<file path="src/rtl/bin2bcd_stream.sv">
// Streaming binary-to-BCD converter (shift-and-add-3) with valid/ready on both sides.
// Optional two's-complement input, sticky overflow and significant-digit count.
module bin2bcd_stream #(
  parameter int BINARY_BITS = 16,
  parameter int BCD_DIGITS  = 5,
  parameter bit SIGNED      = 1'b0
) (
  input  logic                               clock,
  input  logic                               reset,
  input  logic                               in_valid,
  output logic                               in_ready,
  input  logic [BINARY_BITS-1:0]             binary_in,
  output logic                               out_valid,
  input  logic                               out_ready,
  output logic [4*BCD_DIGITS-1:0]            bcd_out,
  output logic                               sign_out,
  output logic                               overflow,
  output logic [$clog2(BCD_DIGITS+1)-1:0]    num_digits
);

  localparam int DW    = 4 * BCD_DIGITS;
  localparam int ND_W  = $clog2(BCD_DIGITS + 1);
  localparam int CNT_W = $clog2(BINARY_BITS + 1);

  localparam logic [1:0] IDLE  = 2'd0;
  localparam logic [1:0] SHIFT = 2'd1;
  localparam logic [1:0] HOLD  = 2'd2;

  logic [1:0]             state;
  logic [BINARY_BITS-1:0] shift_reg;
  logic [DW-1:0]          digits;
  logic [CNT_W-1:0]       count;
  logic                   ovf_acc;
  logic                   sign_r;
  logic [ND_W-1:0]        nd_r;

  logic                   accept;
  logic                   last_shift;
  logic                   negative;
  logic [BINARY_BITS-1:0] magnitude;
  logic [DW-1:0]          adjusted;
  logic [DW-1:0]          next_digits;
  logic                   carry_out;
  logic [ND_W-1:0]        nd_next;

  assign in_ready   = (state == IDLE) | ((state == HOLD) & out_ready);
  assign accept     = in_valid & in_ready;
  assign last_shift = (count == CNT_W'(BINARY_BITS - 1));

  // The most negative input negates to itself, which read unsigned is the right magnitude.
  assign negative  = SIGNED & binary_in[BINARY_BITS-1];
  assign magnitude = negative ? ((~binary_in) + BINARY_BITS'(1)) : binary_in;

  always_comb begin
    adjusted = digits;
    for (int j = 0; j < BCD_DIGITS; j++) begin
      if (digits[4*j +: 4] >= 4'd5) begin
        adjusted[4*j +: 4] = digits[4*j +: 4] + 4'd3;
      end
    end
    {carry_out, next_digits} = {adjusted, shift_reg[BINARY_BITS-1]};
  end

  always_comb begin
    nd_next = ND_W'(1);
    for (int j = 0; j < BCD_DIGITS; j++) begin
      if (next_digits[4*j +: 4] != 4'd0) begin
        nd_next = ND_W'(j + 1);
      end
    end
  end

  always_ff @(posedge clock) begin
    if (reset) begin
      state     <= IDLE;
      shift_reg <= '0;
      digits    <= '0;
      count     <= '0;
      ovf_acc   <= 1'b0;
      sign_r    <= 1'b0;
      nd_r      <= '0;
    end else if (accept) begin
      state     <= SHIFT;
      shift_reg <= magnitude;
      digits    <= '0;
      count     <= '0;
      ovf_acc   <= 1'b0;
      sign_r    <= negative;
    end else begin
      case (state)
        SHIFT: begin
          shift_reg <= shift_reg << 1;
          digits    <= next_digits;
          ovf_acc   <= ovf_acc | carry_out;
          count     <= count + CNT_W'(1);
          if (last_shift) begin
            state <= HOLD;
            nd_r  <= nd_next;
          end
        end
        HOLD: begin
          if (out_ready) begin
            state <= IDLE;
          end
        end
        IDLE: begin
        end
        default: begin
          state <= IDLE;
        end
      endcase
    end
  end

  assign out_valid  = (state == HOLD);
  assign bcd_out    = digits;
  assign sign_out   = sign_r;
  assign overflow   = ovf_acc;
  assign num_digits = nd_r;

endmodule

</file>
<file path="config.mk">
export PLATFORM = ihp-sg13g2
export DESIGN_NAME = bin2bcd_stream
export DESIGN_NICKNAME = d
export VERILOG_FILES = /design/src/rtl/bin2bcd_stream.sv
export SDC_FILE = /design/constraint.sdc
export NUM_CORES = 1
export LEC_CHECK = 0
export BUFFER_PORTS_ARGS = -buffer_cell sg13g2_buf_4
export CAP_MARGIN = 20
export CORE_UTILIZATION = 56
export DETAILED_ROUTE_END_ITERATION = 16
export PLACE_DENSITY = 0.86
export SKIP_CTS_REPAIR_TIMING = 1
export SYNTH_ARGS = -nofsm -noshare
export SYNTH_HDL_FRONTEND = slang
export SYNTH_SLANG_ARGS = --single-unit
</file>
<file path="constraint.sdc">
create_clock -name clock -period 1.3 [get_ports clock]
set_input_delay 0.13 -clock clock [delete_from_list [all_inputs] [get_ports clock]]
set_output_delay 0.13 -clock clock [all_outputs]
set_load 0.01 [all_outputs]
</file>
==> results.ini, run 1 <==
[run_status]
status=finished, final reports clean

[sta]
setup_tns_ns=0
min_period_ns=1.16
drv_fanout=0
timing.fmax_mhz=865
drv_slew=0
rsz0062_at_grt=no
finalClockSkew_ns=0.00423
finalHoldViolations=0
maxSlewHeadroom=0.920
setup_viol=0
min_period_over_period=0.889
worst_pin_slew_ns=0.200

[drt]
vias=2331
wl_per_cell_um=19.9
ant_nets=0
wl_um=8390
route.metal3.wl_um=3100
vias_per_cell=5.54
drc=0
wl_metal2_um=5020
firstDrtPassIters=4
drtIter0Drc=90
wl_metal4_um=273

[global_route]
first_global_vias=2365
antenna_found_initial=0
grt_pass1_wl_um=13900
grt-ovfl-total=0
grt_max_degree=9
grt_usage=0.0769

[synthesis]
yosysTopAreaCell=dfrbpq_1
ys_seq_area_frac=0.500
ys_types=28
ys_warn_count=1
postSynthAreaPerCell_um2=14.9
synth-seq-cells=47
yosysTopAreaCellShare=0.500
syn_inst=308
ys_top_cells_by_area=dfrbpq_1, nand2_1, o21ai_1
netlist_area_um2=4600

[worst_setup_path]
cp.required_ns=1.40
cp-end-kind=register
crit_type=reg2reg
startpoint_type=register
worstPathArrival_ns=1.26
crit_fanout=8

[layout]
fillCellCount=404
drive_gt1_frac=0.143
layout.nets=442
layout_commonest_cell=buf_4
most-common-layout-cells=buf_4, dfrbpq_1, tiehi, nand2_1, nor2_1
largest_register_ffs=20
finalInstanceArea_um2=5820
area.growth.synth_to_final_pct=26.3
diodes=0

[placement]
dp_hpwl_um=6530
gp_congestion=0.483
port_buffers=45
placed_cell_area_um2=5680

[die]
row_count=23
ioPinCount=47
coreArea_um2=7850
start_util=0.587
die_area_um2=15800
taps=0
die_width_um=126
die_height_um=126

[flow_run]
max_cap_viol_count=0

[clock_network]
cts_tree=done
cts_htree_levels=3
root_buffer=buf_4
cts_buffers=9
clkSinkCount=47
clk_latency_ns=0.23
clk_pin_slew_ns=0.05
cts_buffer_depth=2

[power_and_ir_drop]
cellPowerDensity_nw_per_um2=506
p_leak_nw=152
peakVddDrop_v=0.00801

[min_path]
hold_path.class=in2reg

## routing by layer
| layer | up-vias | GRT usage | part of all wire |
|---|---|---|---|
| Metal1 | 1276 | - | - |
| Metal3 | 61 | 0.100 | 0.37 |
| Metal5 | - | 0 | 0 |
| Metal2 | 994 | 0.223 | 0.60 |
| Metal4 | 0 | 0 | 0.033 |
## synthesized netlist by cell type
library cell / count
nand4_1: 1
nand3b_1: 2
nand2_1: 40
nor2_1: 39
buf_2: 1
o21ai_1: 32
nor4_1: 5
buf_1: 22
nor3_1: 16
tiehi: 1
mux2_1: 1
inv_1: 7
or3_1: 2
a221oi_1: 5
and2_1: 2
tielo: 1
nand3_1: 22
xnor2_1: 8
a21oi_1: 22
dfrbpq_1: 47
buf_4: 1
a22oi_1: 11
and3_1: 1
or2_1: 5
nand2b_1: 6
or4_1: 1
nor2b_1: 6
xor2_1: 1
## cells by family after synthesis
kind of cell,Yosys count,share of synthesized area
compound gates,70,0.148
xor+xnor,9,0.0284
buf+inv,31,0.0481
flops,47,0.500
mux,1,0.00394
other cells,2,0.00315
simple gates,148,0.268
## where the power goes
part	internal [W]	switching, W
Clock	0.000257	0.000303
Combinational	0.000136	0.000184
Sequential	0.00203	0.0000327
## cell type report
type,instances,area (µm²),area share
clock inverters,1,5.44,0.000936
multi-input cells,228,2060,0.355
flip-flops and latches,47,2300,0.396
repair buffers,81,925,0.159
tie cells,48,348,0.0599
clock buffers,9,131,0.0225
inverters,7,38.1,0.00655
## worst max-delay path, stage by stage (launching register included)
cell and delay (ns):
dfrbpq_1 0.21, nand2b_1 0.14, buf_2 0.14, buf_2 0.13
buf_1 0.14, nor3_1 0.11, a22oi_1 0.08, a21oi_1 0.09
## worst paths after layout
kind,start,end,slack [ns],depth (start not counted)
max,state[1],bcd_out[13],0.14,7
min,reset,num_digits[0],0.06,2
max reg2reg,state[1],bcd_out[13],0.14,7
min reg2reg,overflow,overflow,0.29,2
## per-stage QoR
stage	utilization	cells	total power [W]	hold WS [ns]	setup WS (ns)
final	0.741	421	0.00294	0.0617	0.144
after global routing	0.741	421	0.00306	0.0516	0.0213
after CTS	0.741	421	0.00296	0.0554	0.154
after detailed placement	0.724	411	0.00240	0.282	0.168
after global placement	0.724	411	0.00239	0.276	0.224
after floorplan	-	354	0.00228	0.239	0.174
Power figures use the tool's default switching activity.
==> run 2: changes to the inputs <==
--- a/config.mk
+++ b/config.mk
@@ -9,6 +9,7 @@
 export CAP_MARGIN = 20
 export CORE_UTILIZATION = 56
 export DETAILED_ROUTE_END_ITERATION = 16
+export MAX_ROUTING_LAYER = Metal4
 export PLACE_DENSITY = 0.86
 export SKIP_CTS_REPAIR_TIMING = 1
 export SYNTH_ARGS = -nofsm -noshare
==> constraint.sdc (replaced) <==
create_clock -name clock -period 1.3 [get_ports clock]
set_input_delay 0.13 -clock clock [delete_from_list [all_inputs] [get_ports clock]]
set_output_delay 0.13 -clock clock [all_outputs]
set_load 0.1 [all_outputs]
==> run 2 against run 1 <==
Against the previous run:
- clock power increased by 14%
- register-to-register slack got worse by 0.03 ns
- total power increased by 5.0%
- via count decreased by 1.1%
- non-clock buffer count is 2 lower
- first-iteration DRC count up 34%
- global-route usage increased by 2.7 points
- critical path type unchanged
- critical endpoint is now num_digits[0]
- largest cell class unchanged
==> results.ini, run 2 (synthesis gave the netlist of run 1 again) <==
[run_status]
status=finished, final reports clean

[worst_setup_path]
crit_fanout=5
ff2ff_setup_slack_ns=0.11
critical_path.cell_chain=nand2b_1, or3_1, or4_1, nor4_1, nor4_1
crit_type=reg2reg
cp_common_cell=nor4_1
worstSetupStartpoint=state[1]
reg2reg_depth=5
cpMaxStageDelayCell=or4_1
cp_num_buf_inv=0
path_delay_family=simple AND/OR/NAND/NOR gates
crit_end=num_digits[0]
startpoint_type=register
cp.required_ns=1.41
slowest_delay_ns=0.26
cp.depth=5
cp-end-kind=register
worstPathArrival_ns=1.30
reg2reg_from=state[1]
reg2reg_to=num_digits[0]

[die]
die_area_um2=15800
die_width_um=126
coreArea_um2=7850
taps=0
row_count=23
ioPinCount=47
die_height_um=126
start_util=0.587

[layout]
area.growth.synth_to_final_pct=27.0
drive_gt1_frac=0.141
layout_commonest_cell=buf_4
layout.nets=440
diodes=0
largest_register_ffs=20
most-common-layout-cells=buf_4, tiehi, dfrbpq_1, nand2_1, nor2_1

[global_route]
grt_usage=0.104
grt-ovfl-total=0
grt_max_degree=9
first_global_vias=2291
grt_pass1_wl_um=13500
antenna_found_initial=0

[drt]
route.metal3.wl_um=3210
drc=0
drtIter0Drc=121
ant_nets=0
wl_um=8240
vias_per_cell=5.43
wl_metal2_um=4820
wl_metal4_um=211
vias=2306
firstDrtPassIters=4
wl_per_cell_um=19.4

[power_and_ir_drop]
cellPowerDensity_nw_per_um2=529
p_leak_nw=161
finalPower_w=0.00309
power_switching_w=0.000615
clkPwrFrac=0.206
peakVddDrop_v=0.00781
p_comb_frac=0.125
seq_power_share=0.668
p_int_w=0.00247
swShare=0.199

[clock_network]
cts_buffers=9
cts_buffer_depth=2
clk_latency_ns=0.23
clkSinkCount=47
cts_tree=done
clk_pin_slew_ns=0.05
cts_htree_levels=3
root_buffer=buf_4

[sta]
finalHoldViolations=0
drv_slew=0
drv_fanout=0
timing.fmax_mhz=843
worst_pin_slew_ns=0.191
min_period_over_period=0.913
setup_viol=0
rsz0062_at_grt=no
postLayoutSetupSlackWorst_ns=0.113
maxSlewHeadroom=0.924
finalClockSkew_ns=0.00543
setup_tns_ns=0
min_period_ns=1.19

[placement]
dp_hpwl_um=6490
dp_slack_ns=0.136
port_buffers=45
gp_congestion=0.596

[min_path]
hp-start=reset
hold_path.class=in2reg

[flow_run]
max_cap_viol_count=0

[run 2: worst min-delay path by stage]
stage | slack (ns) | depth (start not counted) | endpoint
global route | 0.04 | 2 | shift_reg[1]
floorplan | 0.24 | 2 | shift_reg[0]
finish | 0.06 | 2 | shift_reg[1]
CTS | 0.05 | 2 | shift_reg[1]
detailed placement | 0.28 | 2 | overflow
global placement | 0.28 | 2 | overflow
[run 2: layout make-up]
| class | count | area [µm²] |
|---|---|---|
| inverters | 7 | 38.1 |
| tie cells | 48 | 348 |
| fillers | 352 | 2000 |
| repair buffers | 79 | 904 |
| clock inverters | 1 | 5.44 |
| flip-flops and latches | 47 | 2310 |
| clock buffers | 15 | 174 |
| multi-input cells | 228 | 2060 |
[run 2: power groups by stage]
stage,Combinational [W],Clock (W),Sequential [W]
final,0.000386,0.000638,0.00207
after global routing,0.000426,0.000708,0.00207
after CTS,0.000383,0.000649,0.00207
after detailed placement,0.000381,0,0.00209
after global placement,0.000374,0,0.00209
after floorplan,0.000209,0,0.00215
[run 2: stage by stage]
stage | util | instances | hold slack (ns) | cell area, µm²
6_report | 0.745 | 425 | 0.0605 | 5840
5_1_grt | 0.745 | 425 | 0.0397 | 5840
4_1_cts | 0.745 | 425 | 0.0528 | 5840
3_5_place_dp | 0.722 | 409 | 0.282 | 5660
3_3_place_gp | 0.722 | 409 | 0.278 | 5660
2_1_floorplan | - | 354 | 0.239 | 4940
[run 2: metal layers]
metal	share of wire	GRT usage	up-vias
Metal5	0	-	-
Metal4	0.026	0	0
Metal3	0.39	0.105	54
Metal2	0.58	0.206	977
Metal1	-	-	1275
==> run 3: changes to the inputs <==
==> constraint.sdc (replaced) <==
create_clock -name clock -period 1.3 [get_ports clock]
set_input_delay 0.065 -clock clock [delete_from_list [all_inputs] [get_ports clock]]
set_output_delay 0.065 -clock clock [all_outputs]
set_load 0.1 [all_outputs]
==> run 3 against run 2 <==
Against the previous run:
- hold slack got worse by 0.042 ns
- sequential cell count did not move
- global-route usage up 0.42 points
- wire length up 4.6%
- clock-buffer cell count stayed put
- fmax up 1.5%
- critical endpoint is now bcd_out[17]
- total power grew 0.27%
- die area did not move
- cell count grew 0.71%
- highest routed layer unchanged
- design area increased by 0.90%
- sequential power barely moved
- critical path depth up 2
==> results.ini, run 3 (synthesis gave the netlist of run 1 again) <==
[worst_setup_path]
reg2reg_to=bcd_out[17]
crit_fanout=7
reg2reg_from=state[1]
reg2reg_depth=7
slowest_delay_ns=0.22
cpMaxStageDelayCell=dfrbpq_1
cp_common_cell=buf_1
crit_type=reg2reg
cp-end-kind=register
worstPathArrival_ns=1.28
ff2ff_setup_slack_ns=0.13
cp.required_ns=1.41
critical_path.cell_chain=nand2b_1, buf_1, buf_1, buf_1, nor3_1, a22oi_1, a21oi_1
startpoint_type=register

[clock_network]
cts_tree=done
clk_pin_slew_ns=0.05
cts_buffers=9
cts_buffer_depth=2
clk_latency_ns=0.23
root_buffer=buf_4
cts_htree_levels=3
clkSinkCount=47

[sta]
drv_fanout=0
rsz0062_at_grt=no
min_period_over_period=0.899
setup_viol=0
setup_tns_ns=0
finalClockSkew_ns=0.00439
maxSlewHeadroom=0.916
hold_ws_ns=0.0182
timing.fmax_mhz=855
finalHoldViolations=0
drv_slew=0
min_period_ns=1.17
worst_pin_slew_ns=0.211

[run_status]
status=finished, final reports clean

[global_route]
grt_usage=0.108
grt-ovfl-total=0
antenna_found_initial=0
first_global_vias=2350
grt_pass1_wl_um=13900
grt_max_degree=9

[drt]
vias=2395
wl_um=8620
route.metal3.wl_um=3310
ant_nets=0
wl_metal2_um=5010
firstDrtPassIters=4
wl_per_cell_um=20.1
drc=0
wl_metal4_um=295
drtIter0Drc=157
vias_per_cell=5.60

[placement]
port_buffers=45
dp_hpwl_um=6770
gp_congestion=0.597

[power_and_ir_drop]
peakVddDrop_v=0.00602
p_comb_frac=0.129
clkPwrFrac=0.204
cellPowerDensity_nw_per_um2=525
seq_power_share=0.667
p_leak_nw=154
power_switching_w=0.000616
swShare=0.199
p_int_w=0.00248

[layout]
diodes=0
largest_register_ffs=20
drive_gt1_frac=0.147
most-common-layout-cells=buf_4, tiehi, dfrbpq_1, nand2_1, nor2_1
area.growth.synth_to_final_pct=28.1
layout.nets=443
layout_commonest_cell=buf_4

[die]
coreArea_um2=7850
die_height_um=126
taps=0
row_count=23
die_width_um=126
start_util=0.587
ioPinCount=47
die_area_um2=15800

[min_path]
hold_path.class=in2reg
min_path_cells=3
min_to=shift_reg[0]
hp-start=binary_in[0]

[flow_run]
max_cap_viol_count=0

==> run 3: changes by cell type in the layout (fill, tap and decap cells not counted), sizes merged <==
cell / change
buf: +2
dlygate4sd3: +1
==> run 3: power by group through the flow <==
stage               Clock (W)  Combinational (W)  Sequential, W
floorplan                   0           0.000209        0.00215
global placement            0           0.000380        0.00209
detailed placement          0           0.000390        0.00209
CTS                  0.000654           0.000391        0.00207
global route         0.000714           0.000436        0.00207
finish               0.000633           0.000399        0.00207
==> run 3: worst max-delay path by stage <==
stage	startpoint	to	slack [ns]	cells after the start
floorplan	bcd_out[8]	num_digits[1]	0.005	5
global placement	state[0]	shift_reg[8]	0.15	7
detailed placement	state[0]	shift_reg[8]	0.13	7
finish	state[1]	bcd_out[17]	0.13	7
global route	state[1]	shift_reg[9]	0.01	8
CTS	state[0]	shift_reg[8]	0.11	7
==> run 3: area by class of cell <==
| class | instances | area [µm²] |
|---|---|---|
| Fill cell | 368 | 1950 |
| Multi-Input combinational cell | 228 | 2070 |
| Sequential cell | 47 | 2310 |
| Clock buffer | 15 | 174 |
| Tie cell | 48 | 348 |
| Inverter | 7 | 38.1 |
| Clock inverter | 1 | 5.44 |
| Timing Repair Buffer | 82 | 953 |
==> run 3: critical path: cells and delay by family, from the launching register on <==
| family | cells | cell delay (ns) |
|---|---|---|
| buf+inv | 3 | 0.48 |
| flops | 1 | 0.22 |
| compound gates | 2 | 0.18 |
| simple gates | 2 | 0.17 |
==> run 3: metrics by stage <==
step           setup slack (ns)  utilization  std cells  power [W]  cell area, µm²
4_1_cts                   0.107        0.749        427    0.00311            5880
3_5_place_dp              0.126        0.726        411    0.00248            5700
2_1_floorplan           0.00547            -        354    0.00236            4940
5_1_grt                 0.00954        0.752        428    0.00322            5900
6_report                  0.131        0.752        428    0.00310            5900
3_3_place_gp              0.149        0.726        411    0.00247            5700
==> run 3: layer usage <==
| layer | vias up | share of wire | global-route usage |
|---|---|---|---|
| Metal3 | 72 | 0.38 | 0.105 |
| Metal2 | 1042 | 0.58 | 0.220 |
| Metal1 | 1281 | - | - |
| Metal5 | - | 0 | - |
| Metal4 | 0 | 0.034 | 0.000906 |
